`config.mk`:
```
export PLATFORM = asap7
export DESIGN_NAME = brq_lsu_ctrl
export DESIGN_NICKNAME = d
export VERILOG_FILES = /design/src/rtl/brq_lsu_pkg.sv /design/src/rtl/brq_load_align.sv /design/src/rtl/brq_lsu_ctrl.sv
export SDC_FILE = /design/constraint.sdc
export NUM_CORES = 1
export LEC_CHECK = 0
export ABC_AREA = 1
export BUFFER_PORTS_ARGS = -buffer_cell BUFx4_ASAP7_75t_R
export CORE_MARGIN = 3
export CORE_UTILIZATION = 54
export CORNER = WC
export CTS_CLUSTER_DIAMETER = 10
export CTS_CLUSTER_SIZE = 10
export DETAILED_ROUTE_END_ITERATION = 8
export PLACE_DENSITY = 0.83
export SYNTH_ARGS = -nofsm -noshare
export SYNTH_HDL_FRONTEND = slang
export SYNTH_HIERARCHICAL = 1
export SYNTH_MINIMUM_KEEP_SIZE = 0
export SYNTH_SLANG_ARGS = --single-unit
```
`constraint.sdc`:
```
# times in ps, capacitances in fF
create_clock -name brq_clk -period 560 [get_ports brq_clk]
set_input_delay 28 -clock brq_clk [delete_from_list [all_inputs] [get_ports brq_clk]]
set_output_delay 28 -clock brq_clk [all_outputs]
set_load 1 [all_outputs]
```
`src/rtl/brq_lsu_pkg.sv`:
```
// Shared types and encodings for the brq load/store unit controller.
// Holds the FSM state enum, RV32 funct3 codes, dmem byte-enable codes and decode helpers.
package brq_lsu_pkg;

    typedef enum logic [1:0] {
        StIdle,
        StAccess,
        StResp
    } lsu_state_e;

    localparam logic [2:0] F3_LB  = 3'b000;
    localparam logic [2:0] F3_LH  = 3'b001;
    localparam logic [2:0] F3_LW  = 3'b010;
    localparam logic [2:0] F3_LBU = 3'b100;
    localparam logic [2:0] F3_LHU = 3'b101;

    localparam logic [2:0] BE_B0  = 3'b000;
    localparam logic [2:0] BE_B1  = 3'b001;
    localparam logic [2:0] BE_B2  = 3'b010;
    localparam logic [2:0] BE_B3  = 3'b011;
    localparam logic [2:0] BE_HHI = 3'b100;
    localparam logic [2:0] BE_HLO = 3'b101;
    localparam logic [2:0] BE_W   = 3'b110;

    // Stores only accept sb/sh/sw; loads additionally accept the unsigned forms.
    function automatic logic f3_legal(input logic store, input logic [2:0] funct3);
        logic ok;
        ok = (funct3 == F3_LB) || (funct3 == F3_LH) || (funct3 == F3_LW);
        if (!store) begin
            ok = ok || (funct3 == F3_LBU) || (funct3 == F3_LHU);
        end
        return ok;
    endfunction

    // funct3[1:0] carries the access size: 00 byte, 01 half, 10 word.
    function automatic logic misaligned(input logic [1:0] size, input logic [1:0] offset);
        return ((size == 2'b01) && offset[0]) || ((size == 2'b10) && (offset != 2'b00));
    endfunction

    function automatic logic [2:0] be_encode(input logic [1:0] size, input logic [1:0] offset);
        logic [2:0] be;
        unique case (size)
            2'b00:   be = {1'b0, offset};
            2'b01:   be = offset[1] ? BE_HHI : BE_HLO;
            default: be = BE_W;
        endcase
        return be;
    endfunction

endpackage

```
`src/rtl/brq_load_align.sv`:
```
// Load data alignment: picks the addressed byte/half from the read word and
// sign- or zero-extends it according to funct3.
module brq_load_align
    import brq_lsu_pkg::*;
(
    input  logic [1:0]  offset,
    input  logic [2:0]  funct3,
    input  logic [31:0] word,
    output logic [31:0] result
);

    logic [7:0]  byte_lane;
    logic [15:0] half_lane;

    always_comb begin
        byte_lane = word[7:0];
        unique case (offset)
            2'b00: byte_lane = word[7:0];
            2'b01: byte_lane = word[15:8];
            2'b10: byte_lane = word[23:16];
            2'b11: byte_lane = word[31:24];
        endcase
        half_lane = offset[1] ? word[31:16] : word[15:0];
    end

    always_comb begin
        result = word;
        unique case (funct3)
            F3_LB:   result = {{24{byte_lane[7]}}, byte_lane};
            F3_LBU:  result = {24'h0, byte_lane};
            F3_LH:   result = {{16{half_lane[15]}}, half_lane};
            F3_LHU:  result = {16'h0, half_lane};
            default: result = word;
        endcase
    end

endmodule

```
`src/rtl/brq_lsu_ctrl.sv`:
```
// Load/store controller: one request at a time through IDLE -> ACCESS -> RESP,
// driving a single-cycle data memory and returning aligned, extended load data.
module brq_lsu_ctrl
    import brq_lsu_pkg::*;
#(
    parameter int unsigned DataWidth = 32,
    parameter int unsigned AddrWidth = 15
) (
    input  logic                   brq_clk,
    input  logic                   brq_rst_n,
    input  logic                   req_valid,
    output logic                   req_ready,
    input  logic                   req_store,
    input  logic [2:0]             req_funct3,
    input  logic [AddrWidth+1:0]   req_addr,
    input  logic [DataWidth-1:0]   req_wdata,
    output logic                   resp_valid,
    output logic [DataWidth-1:0]   resp_rdata,
    output logic                   resp_err,
    output logic [AddrWidth-1:0]   dmem_addr,
    output logic [DataWidth-1:0]   dmem_wdata,
    output logic [2:0]             dmem_be,
    output logic                   dmem_we,
    output logic                   dmem_re,
    input  logic [DataWidth-1:0]   dmem_rdata
);

    lsu_state_e             state_q, state_d;
    logic                   store_q;
    logic [2:0]             funct3_q;
    logic [AddrWidth+1:0]   addr_q;
    logic [DataWidth-1:0]   wdata_q;
    logic [DataWidth-1:0]   rdata_q;

    logic                   err;
    logic [31:0]            align_result;

    assign err = !f3_legal(store_q, funct3_q) || misaligned(funct3_q[1:0], addr_q[1:0]);

    brq_load_align u_load_align (
        .offset (addr_q[1:0]),
        .funct3 (funct3_q),
        .word   (32'(dmem_rdata)),
        .result (align_result)
    );

    always_ff @(posedge brq_clk or negedge brq_rst_n) begin
        if (!brq_rst_n) begin
            state_q  <= StIdle;
            store_q  <= 1'b0;
            funct3_q <= '0;
            addr_q   <= '0;
            wdata_q  <= '0;
            rdata_q  <= '0;
        end else begin
            state_q <= state_d;
            if (state_q == StIdle && req_valid) begin
                store_q  <= req_store;
                funct3_q <= req_funct3;
                addr_q   <= req_addr;
                wdata_q  <= req_wdata;
            end
            // Stores and faulting requests report zero data.
            if (state_q == StAccess) begin
                rdata_q <= (!store_q && !err) ? DataWidth'(align_result) : '0;
            end
        end
    end

    always_comb begin
        state_d    = state_q;
        req_ready  = 1'b0;
        resp_valid = 1'b0;
        resp_err   = 1'b0;
        resp_rdata = '0;
        dmem_we    = 1'b0;
        dmem_re    = 1'b0;
        unique case (state_q)
            StIdle: begin
                req_ready = 1'b1;
                if (req_valid) begin
                    state_d = StAccess;
                end
            end
            StAccess: begin
                dmem_we = store_q && !err;
                dmem_re = !store_q && !err;
                state_d = StResp;
            end
            StResp: begin
                resp_valid = 1'b1;
                resp_err   = err;
                resp_rdata = rdata_q;
                state_d    = StIdle;
            end
            default: state_d = StIdle;
        endcase
    end

    // Driven from request registers so they stay put for the whole access.
    assign dmem_addr  = addr_q[AddrWidth+1:2];
    assign dmem_wdata = wdata_q;
    assign dmem_be    = be_encode(funct3_q[1:0], addr_q[1:0]);

endmodule

```
==> impl_metrics.sql, run 1 <==
INSERT INTO impl_metrics (metric_group, metric, value, unit) VALUES
('synth', 'synthesis.instances', '573', ''),
('finish', 'layout_common_cells', 'BUFx4, BUFx2, AO21x1', ''),
('floorplan', 'die_area', '328.2', 'µm²'),
('synth', 'syn_area_per_cell', '0.1384', 'µm²'),
('detailed_routing', 'drc', '0', ''),
('finish', 'register_area', '32.98', 'µm²'),
('power_and_ir_drop', 'total_power', '0.0005891', 'W'),
('synth', 'synthAdderAreaFrac', '0', '%'),
('synth', 'yosys_warnings', '33', ''),
('synth', 'yosys_register_bits', '87', ''),
('synth', 'synth_simple_gate_area_share', '25.10', '%'),
('power_and_ir_drop', 'power_density', '5393', 'mW/mm²'),
('clock_network', 'cts-root-to-sink-buffers', '2', ''),
('flow_run', 'max_cap_viol_count', '0', ''),
('detailed_routing', 'number_of_vias_after_detailed_routing', '6279', ''),
('timing', 'final.setup_skew', '6.790', 'ps'),
('synth', 'synth_cell_type_count', '26', ''),
('critical_path', 'worst_ep_required_time', '532', 'ps'),
('floorplan', 'floorplan.die.width', '18.12', 'µm'),
('run_status', 'outcome', 'finished clean', ''),
('critical_path', 'worst_setup_path_end_kind', 'output pin', ''),
('timing', 'report.final.hold_viol_count', '0', ''),
('finish', 'layout.nets', '1020', ''),
('detailed_routing', 'post_detailed_route_count_of_antenna_violating_nets', '0', ''),
('timing', 'worstMarginPinSlew', '311.6', 'ps'),
('floorplan', 'initial_utilization', '56.71', '%'),
('clock_network', 'cts_inserted_buffers', '9', ''),
('synth', 'ys_dominant_reg_cell', 'DFFASRHQNx1', ''),
('placed_design', 'place.port_buffers', '174', ''),
('timing', 'setup_viol', '0', ''),
('detailed_routing', 'routed_wire_per_std_cell', '2.120', 'µm'),
('synth', 'netlist_area', '79.29', 'µm²'),
('critical_path', 'criticalPathCategory', 'reg -> out', ''),
('synth', 'synth_comb_area_leader', 'simple AND/OR/NAND/NOR gates', ''),
('worst_hold_path', 'worst_hold_path_type', 'in -> async', ''),
('finish', 'antenna_cells', '0', ''),
('detailed_routing', 'routed.top_layer', 'M5', ''),
('floorplan', 'boundaryPins', '175', ''),
('grt', 'total_grt_usage', '8.023', '%'),
('finish', 'layout_overhead_on_the_synthesized_area', '37.77', '%'),
('detailed_routing', 'drt_first_iter_violations', '173', ''),
('grt', 'global_route.overflow_total', '0', ''),
('detailed_routing', 'drt_wl_total', '2169', 'µm'),
('timing', 'rsz0062_at_grt', 'false', ''),
('floorplan', 'std_cell_rows', '43', ''),
('finish', 'final_layout_size_suffix_gt1_share', '40.66', '%'),
('clock_network', 'cts.clk_slew.worst_paths', '41', 'ps'),
('placed_design', 'gpl.final_weighted_congestion', '0.5593', ''),
('grt', 'grt_pass1_wl', '3319', 'µm'),
('synth', 'compound_gate_fraction_of_synth_area', '19.60', '%'),
('grt', 'first_global_vias', '6215', ''),
('clock_network', 'clkLatencyLatePin', '94', 'ps'),
('floorplan', 'floorplan.core_area', '139.8', 'µm²'),
('clock_network', 'cts_sinks', '87', ''),
('finish', 'final_util', '78.13', '%'),
('power_and_ir_drop', 'power.leakage', '1205', 'nW'),
('critical_path', 'critical_path.reg2reg.startpoint', 'addr_q[1]$_DFFE_PN0P_', ''),
('critical_path', 'crit_path_start_kind', 'flop', ''),
('clock_network', 'ctsRootBufferMaster', 'BUFx4', ''),
('finish', 'fillerInstances', '605', ''),
('timing', 'setup_tns', '0', 'ps'),
('timing', 'maxSlewViolCount', '0', ''),
('detailed_routing', 'routed-wl-m4', '367', 'µm'),
('clock_network', 'tritoncts', 'built', ''),
('synth', 'async_reset_ff_share', '100.0', '%'),
('detailed_routing', 'firstDrtPassIters', '4', ''),
('placed_design', 'dp_slack', '53.06', 'ps'),
('critical_path', 'crit_start', 'funct3_q[0]$_DFFE_PN0P_', ''),
('detailed_routing', 'route.m3.wl', '992', 'µm'),
('detailed_routing', 'vias_per_cell', '6.138', ''),
('placed_design', 'dp_hpwl', '1632', 'µm');
==> stage by stage <==
step,std cells,hold slack (ps),instance area (µm²)
3_3_place_gp,882,67.52,98.43
6_report,1023,5.813,109.2
4_1_cts,1023,4.015,109.2
2_1_floorplan,659,-0.2478,83.05
3_5_place_dp,882,69.12,98.43
5_1_grt,1023,2.711,109.2
==> cell families (layout without fill, tap and decap cells) <==
kind of cell	after synthesis	after routing
and+or+nand+nor	180	180
buffers and inverters	150	428
other	1	87
DFF	87	87
AOI/OAI and AO/OA	155	155
==> cell usage after synthesis (2+ instances only) <==
cell type      n  area [µm²]
AND3x1         3      0.2624
NAND3x2       18       5.249
BUFx2         29       2.114
OA21x2         2      0.2041
NAND2x1       40       3.499
INVx2          2      0.1166
AOI21x1        3      0.3499
BUFx6f        10       1.458
BUFx3          4      0.3499
OAI21x1       34       3.966
INVx1         92       4.024
BUFx12f        9       2.362
AOI22x1       15       2.187
NOR2x1        94       8.223
AO21x1       101       8.835
AND2x2        16       1.400
DFFASRHQNx1   87       32.98
NAND2x2        6      0.8748
==> critical path: stages, from the launching register on <==
cell         delay, ps
DFFASRHQNx1        122
BUFx2               60
AOI21x1             24
NOR2x1              41
NAND3x2             68
INVx1               27
BUFx4               46
==> where the power goes <==
group          total (W)  internal, W  leakage, nW  switching, W
clock          0.0000840    0.0000342         26.6     0.0000498
sequential      0.000208     0.000174          190     0.0000332
combinational   0.000298     0.000148          989      0.000149
total           0.000589     0.000356         1200      0.000232
==> sequential cells by signal (all words and copies together) (netlist names) <==
register    count
dmem_wdata     32
addr_q         17
rdata_q        32
store_q         1
funct3_q        3
state_q         2
==> final cells by class <==
| class | count | area share (%) |
|---|---|---|
| clock buffer | 12 | 1.161 |
| clock inverter | 4 | 0.3203 |
| inverter | 97 | 4.058 |
| multi-input combinational | 335 | 32.45 |
| sequential | 87 | 30.19 |
| tap | 86 | 2.296 |
| tie | 87 | 3.484 |
| timing repair buffer | 315 | 26.04 |
==> per-layer routing <==
metal,GRT usage [%],vias to the layer above
M1,-,2379
M2,14.70,3320
M3,15.27,467
M4,5.517,113
M5,4.191,0
M6,0,0
M7,0,-
==> worst paths after layout <==
kind                                            to  slack (ps)  cells past startpoint
max in group asynchronous  rdata_q[13]$_DFFE_PN0P_         485                      4
min in group brq_clk       rdata_q[18]$_DFFE_PN0P_           6                      5
setup reg to reg           rdata_q[13]$_DFFE_PN0P_          50                      9
hold reg to reg             rdata_q[9]$_DFFE_PN0P_         103                      2
hold / removal              rdata_q[5]$_DFFE_PN0P_           6                      4
setup / recovery                           dmem_re          47                      6
==> timing repair <==
action | CTS | global route
setup buffers | 0 | 0
hold buffers | 125 | 0
hold endpoints to repair | 114 | 0
No activity file was read; power rests on OpenSTA's default activity.
==> inputs of run 2 (changes only) <==
--- a/config.mk
+++ b/config.mk
@@ -13,7 +13,7 @@
 export CTS_CLUSTER_DIAMETER = 10
 export CTS_CLUSTER_SIZE = 10
 export DETAILED_ROUTE_END_ITERATION = 8
-export PLACE_DENSITY = 0.83
+export PLACE_DENSITY = 0.82
 export SYNTH_ARGS = -nofsm -noshare
 export SYNTH_HDL_FRONTEND = slang
 export SYNTH_HIERARCHICAL = 1
==> impl_metrics.sql, run 2 (synthesis gave the netlist of run 1 again) <==
INSERT INTO impl_metrics (metric_group, metric, value, unit) VALUES
('grt', 'grt_pass1_wl', '3317', 'µm'),
('flow_run', 'max_cap_viol_count', '0', ''),
('floorplan', 'initial_utilization', '56.71', '%'),
('clock_network', 'cts.htree.levels', '3', ''),
('finish', 'layout.nets', '1021', ''),
('critical_path', 'cpLargestDelayFamily', 'buffers and inverters', ''),
('detailed_routing', 'vias_per_cell', '6.102', ''),
('clock_network', 'cts_inserted_buffers', '9', ''),
('clock_network', 'ctsRootBufferMaster', 'BUFx4', ''),
('critical_path', 'critical_path.cell_chain', 'INVx1 -> INVx4 -> NAND2x1 -> NAND2x1 -> NOR2x1 -> OAI21x1 -> BUFx6f -> NAND2x2 -> INVx1 -> OAI21x1', ''),
('critical_path', 'worst_ep_required_time', '624', 'ps'),
('timing', 'finalCritPeriodShare', '94.58', '%'),
('worst_hold_path', 'worst_hold_path_type', 'in -> reg', ''),
('clock_network', 'tritoncts', 'built', ''),
('floorplan', 'floorplan.die.width', '18.12', 'µm'),
('detailed_routing', 'post_detailed_route_count_of_antenna_violating_nets', '0', ''),
('finish', 'final_layout_size_suffix_gt1_share', '40.72', '%'),
('timing', 'achievable-frequency', '1888', 'MHz'),
('grt', 'grt_start_max_net_pins', '69', ''),
('timing', 'rsz0062_at_grt', 'false', ''),
('timing', 'report.final.hold_viol_count', '0', ''),
('power_and_ir_drop', 'power_density', '5367', 'mW/mm²'),
('grt', 'global_route.overflow_total', '0', ''),
('floorplan', 'boundaryPins', '175', ''),
('detailed_routing', 'drc', '0', ''),
('power_and_ir_drop', 'total_power', '0.0005859', 'W'),
('detailed_routing', 'drt_wl_total', '2173', 'µm'),
('timing', 'setup_viol', '0', ''),
('critical_path', 'timing.critical_path.buf_inv', '4', ''),
('floorplan', 'die_area', '328.2', 'µm²'),
('timing', 'maxSlewHeadroom', '18.40', '%'),
('timing', 'setup_tns', '0', 'ps'),
('clock_network', 'cts_sinks', '87', ''),
('power_and_ir_drop', 'power.leakage', '1202', 'nW'),
('placed_design', 'dp_hpwl', '1624', 'µm'),
('critical_path', 'critPathMaxFanout', '20', ''),
('timing', 'final.setup_skew', '5.643', 'ps'),
('detailed_routing', 'number_of_vias_after_detailed_routing', '6248', ''),
('clock_network', 'clkLatencyLatePin', '94', 'ps'),
('critical_path', 'crit_path_start_kind', 'flop', ''),
('grt', 'first_global_vias', '6211', ''),
('floorplan', 'dieHeight', '18.12', 'µm'),
('detailed_routing', 'routed_wire_per_std_cell', '2.122', 'µm'),
('clock_network', 'cts-root-to-sink-buffers', '2', ''),
('clock_network', 'cts.clk_slew.worst_paths', '39', 'ps'),
('critical_path', 'criticalPathCategory', 'reg -> reg', ''),
('floorplan', 'floorplan.core_area', '139.8', 'µm²'),
('clock_network', 'post_cts_setup_buffers', '0', ''),
('critical_path', 'critical-path-max-stage-delay', '98', 'ps'),
('timing', 'post-route-min-period', '529.6', 'ps'),
('finish', 'layout_overhead_on_the_synthesized_area', '37.70', '%'),
('finish', 'layout_common_cells', 'BUFx4, BUFx2, AO21x1', ''),
('finish', 'layout_commonest_cell', 'BUFx4', ''),
('timing', 'worstMarginPinSlew', '261.1', 'ps'),
('critical_path', 'worst_setup_path_end_kind', 'flop', ''),
('grt', 'total_grt_usage', '8.062', '%'),
('placed_design', 'place.port_buffers', '174', ''),
('placed_design', 'gpl.final_weighted_congestion', '0.5671', ''),
('floorplan', 'std_cell_rows', '43', ''),
('detailed_routing', 'firstDrtPassIters', '4', ''),
('critical_path', 'critPathArrivalTime', '594', 'ps'),
('detailed_routing', 'drt_first_iter_violations', '135', ''),
('critical_path', 'crit_slowest_cell', 'DFFASRHQNx1', ''),
('finish', 'antenna_cells', '0', ''),
('power_and_ir_drop', 'vdd.ir_drop.worst', '0.002476', 'V'),
('run_status', 'outcome', 'finished clean', ''),
('timing', 'maxSlewViolCount', '0', '');
## run 2: worst min-delay path: cells and delay by family
family                 cells  cell delay (ps)
and+or+nand+nor            2               39
AOI/OAI and AO/OA          1               13
buffers and inverters      2               48
## run 2: what timing repair did
action | in CTS | in global routing
hold buffers | 125 | 0
gates resized for setup | 0 | 0
endpoints found under the hold margin | 131 | 0
## run 2: final cells by class
type	count	area [µm²]
timing repair buffer	316	28.43
fill	635	30.63
multi-input combinational	335	35.44
sequential	87	32.98
tie	87	3.805
clock inverter	2	0.1895
clock buffer	14	1.385
tap	86	2.508
inverter	97	4.432
## run 2: path summary, 6_finish.rpt
check | startpoint | to | slack [ps] | cells after the start
max in group asynchronous | brq_rst_n | addr_q[16]$_DFFE_PN0P_ | 370 | 4
min in group asynchronous | brq_rst_n | addr_q[12]$_DFFE_PN0P_ | 17 | 3
hold reg to reg | rdata_q[6]$_DFFE_PN0P_ | rdata_q[6]$_DFFE_PN0P_ | 103 | 2
setup reg to reg | addr_q[1]$_DFFE_PN0P_ | rdata_q[14]$_DFFE_PN0P_ | 30 | 10
hold / removal | dmem_rdata[19] | rdata_q[19]$_DFFE_PN0P_ | 6 | 5
setup / recovery | addr_q[1]$_DFFE_PN0P_ | rdata_q[14]$_DFFE_PN0P_ | 30 | 10
## run 2: metal layers
layer	track usage [%]	wire length (µm)	up-vias	share of wire, %
M1	-	-	2383	-
M2	15.18	653	3301	30
M3	15.37	1004	459	46
M4	5.529	364	103	17
M5	3.722	150	2	6.9
M6	0	0	0	0
M7	0	0	-	0
## run 2: power by group
| part | leakage [nW] | internal, W | total, W | switching [W] |
|---|---|---|---|---|
| clock network | 25.1 | 0.0000344 | 0.0000821 | 0.0000477 |
| registers | 190 | 0.000174 | 0.000206 | 0.0000315 |
| logic | 987 | 0.000147 | 0.000298 | 0.000149 |
| total | 1200 | 0.000356 | 0.000586 | 0.000229 |
## run 2: stage by stage
step / setup WS [ps] / hold slack [ps] / instance area, µm² / std cells / utilization (%)
after floorplan: 93.61 / -0.2478 / 83.05 / 659 / -
after global placement: 59.46 / 76.34 / 98.49 / 883 / 70.45
after detailed placement: 45.51 / 76.50 / 98.49 / 883 / 70.45
after CTS: 40.68 / 5.269 / 109.2 / 1024 / 78.09
after global routing: 5.518 / 5.355 / 109.2 / 1024 / 78.09
final: 30.38 / 5.966 / 109.2 / 1024 / 78.09
==> inputs of run 3 (changes only) <==
--- a/config.mk
+++ b/config.mk
@@ -8,12 +8,13 @@
 export ABC_AREA = 1
 export BUFFER_PORTS_ARGS = -buffer_cell BUFx4_ASAP7_75t_R
 export CORE_MARGIN = 3
-export CORE_UTILIZATION = 54
+export CORE_UTILIZATION = 55
 export CORNER = WC
+export CTS_BUF_LIST = BUFx4_ASAP7_75t_R BUFx8_ASAP7_75t_R
 export CTS_CLUSTER_DIAMETER = 10
 export CTS_CLUSTER_SIZE = 10
 export DETAILED_ROUTE_END_ITERATION = 8
-export PLACE_DENSITY = 0.82
+export PLACE_DENSITY = 0.83
 export SYNTH_ARGS = -nofsm -noshare
 export SYNTH_HDL_FRONTEND = slang
 export SYNTH_HIERARCHICAL = 1
==> impl_metrics.sql, run 3 (synthesis gave the netlist of run 1 again) <==
INSERT INTO impl_metrics (metric_group, metric, value, unit) VALUES
('run_status', 'outcome', 'complete, but fails checks', ''),
('run_status', 'violations', 'negative hold slack', ''),
('finish', 'antenna_cells', '0', ''),
('finish', 'layout.cells.non_filler', '1025', ''),
('critical_path', 'critPathMaxFanout', '12', ''),
('timing', 'post-route-min-period', '518.1', 'ps'),
('detailed_routing', 'drt_wl_total', '2217', 'µm'),
('timing', 'holdWs', '-1.725', 'ps'),
('detailed_routing', 'post_detailed_route_count_of_antenna_violating_nets', '0', ''),
('floorplan', 'boundaryPins', '175', ''),
('clock_network', 'cts-root-to-sink-buffers', '2', ''),
('detailed_routing', 'drt_first_iter_violations', '207', ''),
('placed_design', 'gpl.final_weighted_congestion', '0.5732', ''),
('placed_design', 'dp_slack', '52.93', 'ps'),
('timing', 'final.setup_skew', '6.158', 'ps'),
('finish', 'fillerInstances', '584', ''),
('floorplan', 'dieHeight', '18.01', 'µm'),
('finish', 'layout.cell_area.non_filler', '109.5', 'µm²'),
('floorplan', 'floorplan.core_area', '138.6', 'µm²'),
('detailed_routing', 'drc', '0', ''),
('timing', 'setup_slack', '41.90', 'ps'),
('clock_network', 'cts_inserted_buffers', '9', ''),
('clock_network', 'cts.hold.buffers_added', '125', ''),
('clock_network', 'ctsRootBufferMaster', 'BUFx4', ''),
('timing', 'setup_tns', '0', 'ps'),
('detailed_routing', 'vias_per_cell', '6.152', ''),
('critical_path', 'critPathArrivalTime', '490', 'ps'),
('floorplan', 'std_cell_rows', '43', ''),
('critical_path', 'crit_slowest_cell', 'DFFASRHQNx1', ''),
('timing', 'maxSlewHeadroom', '23.54', '%'),
('finish', 'layout_commonest_cell', 'BUFx4', ''),
('detailed_routing', 'number_of_vias_after_detailed_routing', '6306', ''),
('clock_network', 'cts.htree.levels', '3', ''),
('detailed_routing', 'wl_m2', '642', 'µm'),
('clock_network', 'tritoncts', 'built', ''),
('timing', 'maxSlewViolCount', '0', ''),
('finish', 'layout_common_cells', 'BUFx4, BUFx2, AO21x1', ''),
('timing', 'rsz0062_at_grt', 'false', ''),
('timing', 'finalCritPeriodShare', '92.52', '%'),
('critical_path', 'cpLargestDelayFamily', 'buffers and inverters', ''),
('grt', 'grt_start_max_net_pins', '72', ''),
('critical_path', 'crit_start', 'funct3_q[0]$_DFFE_PN0P_', ''),
('power_and_ir_drop', 'vdd.ir_drop.worst', '0.002461', 'V'),
('critical_path', 'critical_path.reg2reg.startpoint', 'addr_q[1]$_DFFE_PN0P_', ''),
('clock_network', 'cts.clk_slew.worst_paths', '41', 'ps'),
('detailed_routing', 'routed_wire_per_std_cell', '2.163', 'µm'),
('clock_network', 'cts_sinks', '87', ''),
('power_and_ir_drop', 'power.leakage', '1203', 'nW'),
('grt', 'first_global_vias', '6253', ''),
('grt', 'grt_pass1_wl', '3385', 'µm'),
('clock_network', 'clkLatencyLatePin', '95', 'ps'),
('grt', 'total_grt_usage', '8.292', '%'),
('grt', 'global_route.overflow_total', '0', ''),
('timing', 'setup_viol', '0', ''),
('power_and_ir_drop', 'power_density', '5417', 'mW/mm²'),
('placed_design', 'detailed_place.area', '98.42', 'µm²'),
('flow_run', 'max_cap_viol_count', '0', ''),
('critical_path', 'worst_ep_required_time', '532', 'ps'),
('critical_path', 'critical-path-max-stage-delay', '123', 'ps'),
('critical_path', 'worst_setup_path_end_kind', 'output pin', ''),
('worst_hold_path', 'worst_hold_path_type', 'in -> async', ''),
('placed_design', 'dp_hpwl', '1645', 'µm'),
('placed_design', 'dp_cells', '884', ''),
('floorplan', 'die_area', '324.2', 'µm²'),
('clock_network', 'post_cts_setup_buffers', '0', ''),
('detailed_routing', 'firstDrtPassIters', '3', ''),
('finish', 'layout_overhead_on_the_synthesized_area', '38.08', '%'),
('timing', 'report.final.hold_viol_count', '1', ''),
('timing', 'achievable-frequency', '1930', 'MHz'),
('finish', 'final_layout_size_suffix_gt1_share', '40.79', '%'),
('critical_path', 'timing.critical_path.buf_inv', '3', ''),
('critical_path', 'criticalPathCategory', 'reg -> out', ''),
('timing', 'worstMarginPinSlew', '244.7', 'ps'),
('placed_design', 'place.port_buffers', '174', ''),
('floorplan', 'initial_utilization', '57.22', '%'),
('clock_network', 'cts_repair_resize_count', '0', ''),
('floorplan', 'floorplan.die.width', '18.01', 'µm'),
('detailed_routing', 'route.m3.wl', '1042', 'µm'),
('finish', 'layout.nets', '1022', ''),
('critical_path', 'crit_path_start_kind', 'flop', ''),
('detailed_routing', 'routed-wl-m4', '377', 'µm'),
('critical_path', 'critical_path.cell_chain', 'BUFx2 -> AOI21x1 -> NOR2x1 -> NAND3x2 -> INVx1 -> BUFx4', '');
run 3: cell types whose count changed in the layout (fill, tap and decap cells not counted), sizes merged:
cell	change
BUF	-2
CKINVDC	+1
INV	+2
run 3: where the power goes:
group / switching [W] / internal (W)
registers: 0.0000332 / 0.000174
logic: 0.000149 / 0.000147
clock network: 0.0000518 / 0.0000362
run 3: layout make-up:
class | count | area (µm²) | share of cell area (%)
repair buffers | 317 | 28.36 | 25.90
clock inverters | 5 | 0.6853 | 0.6259
tie cells | 87 | 3.805 | 3.476
flip-flops and latches | 87 | 32.98 | 30.12
clock buffers | 11 | 1.268 | 1.159
inverters | 97 | 4.432 | 4.048
multi-input cells | 335 | 35.44 | 32.37
well taps | 86 | 2.508 | 2.291
run 3: worst paths after layout:
path	end	slack (ps)	cells after the start
min	rdata_q[2]$_DFFE_PN0P_	-2	3
max reg2reg	rdata_q[8]$_DFFE_PN0P_	50	10
max in group asynchronous	addr_q[3]$_DFFE_PN0P_	371	4
max	dmem_re	42	6
min in group brq_clk	rdata_q[18]$_DFFE_PN0P_	4	5
min reg2reg	rdata_q[4]$_DFFE_PN0P_	103	2
run 3: worst reg2reg max path: cells and delay by family (launching register included):
family,cells,stage delay (ps)
compound gates,2,41
buf+inv,4,198
flops,1,119
simple gates,4,122
run 3: layer usage:
metal,vias to the layer above,global-route usage [%],share of wire [%]
M6,0,0,0
M5,0,3.835,7.0
M2,3326,14.90,29
M7,-,0,0
M1,2383,-,-
M3,490,16.26,47
M4,107,5.862,17
run 3: stage by stage:
stage | total power, W | utilization, %
6_report | 0.0005931 | 79.02
5_1_grt | 0.0006170 | 79.02
4_1_cts | 0.0005925 | 79.02
3_5_place_dp | 0.0004946 | 71.03
3_3_place_gp | 0.0004900 | 71.03
2_1_floorplan | 0.0004302 | -
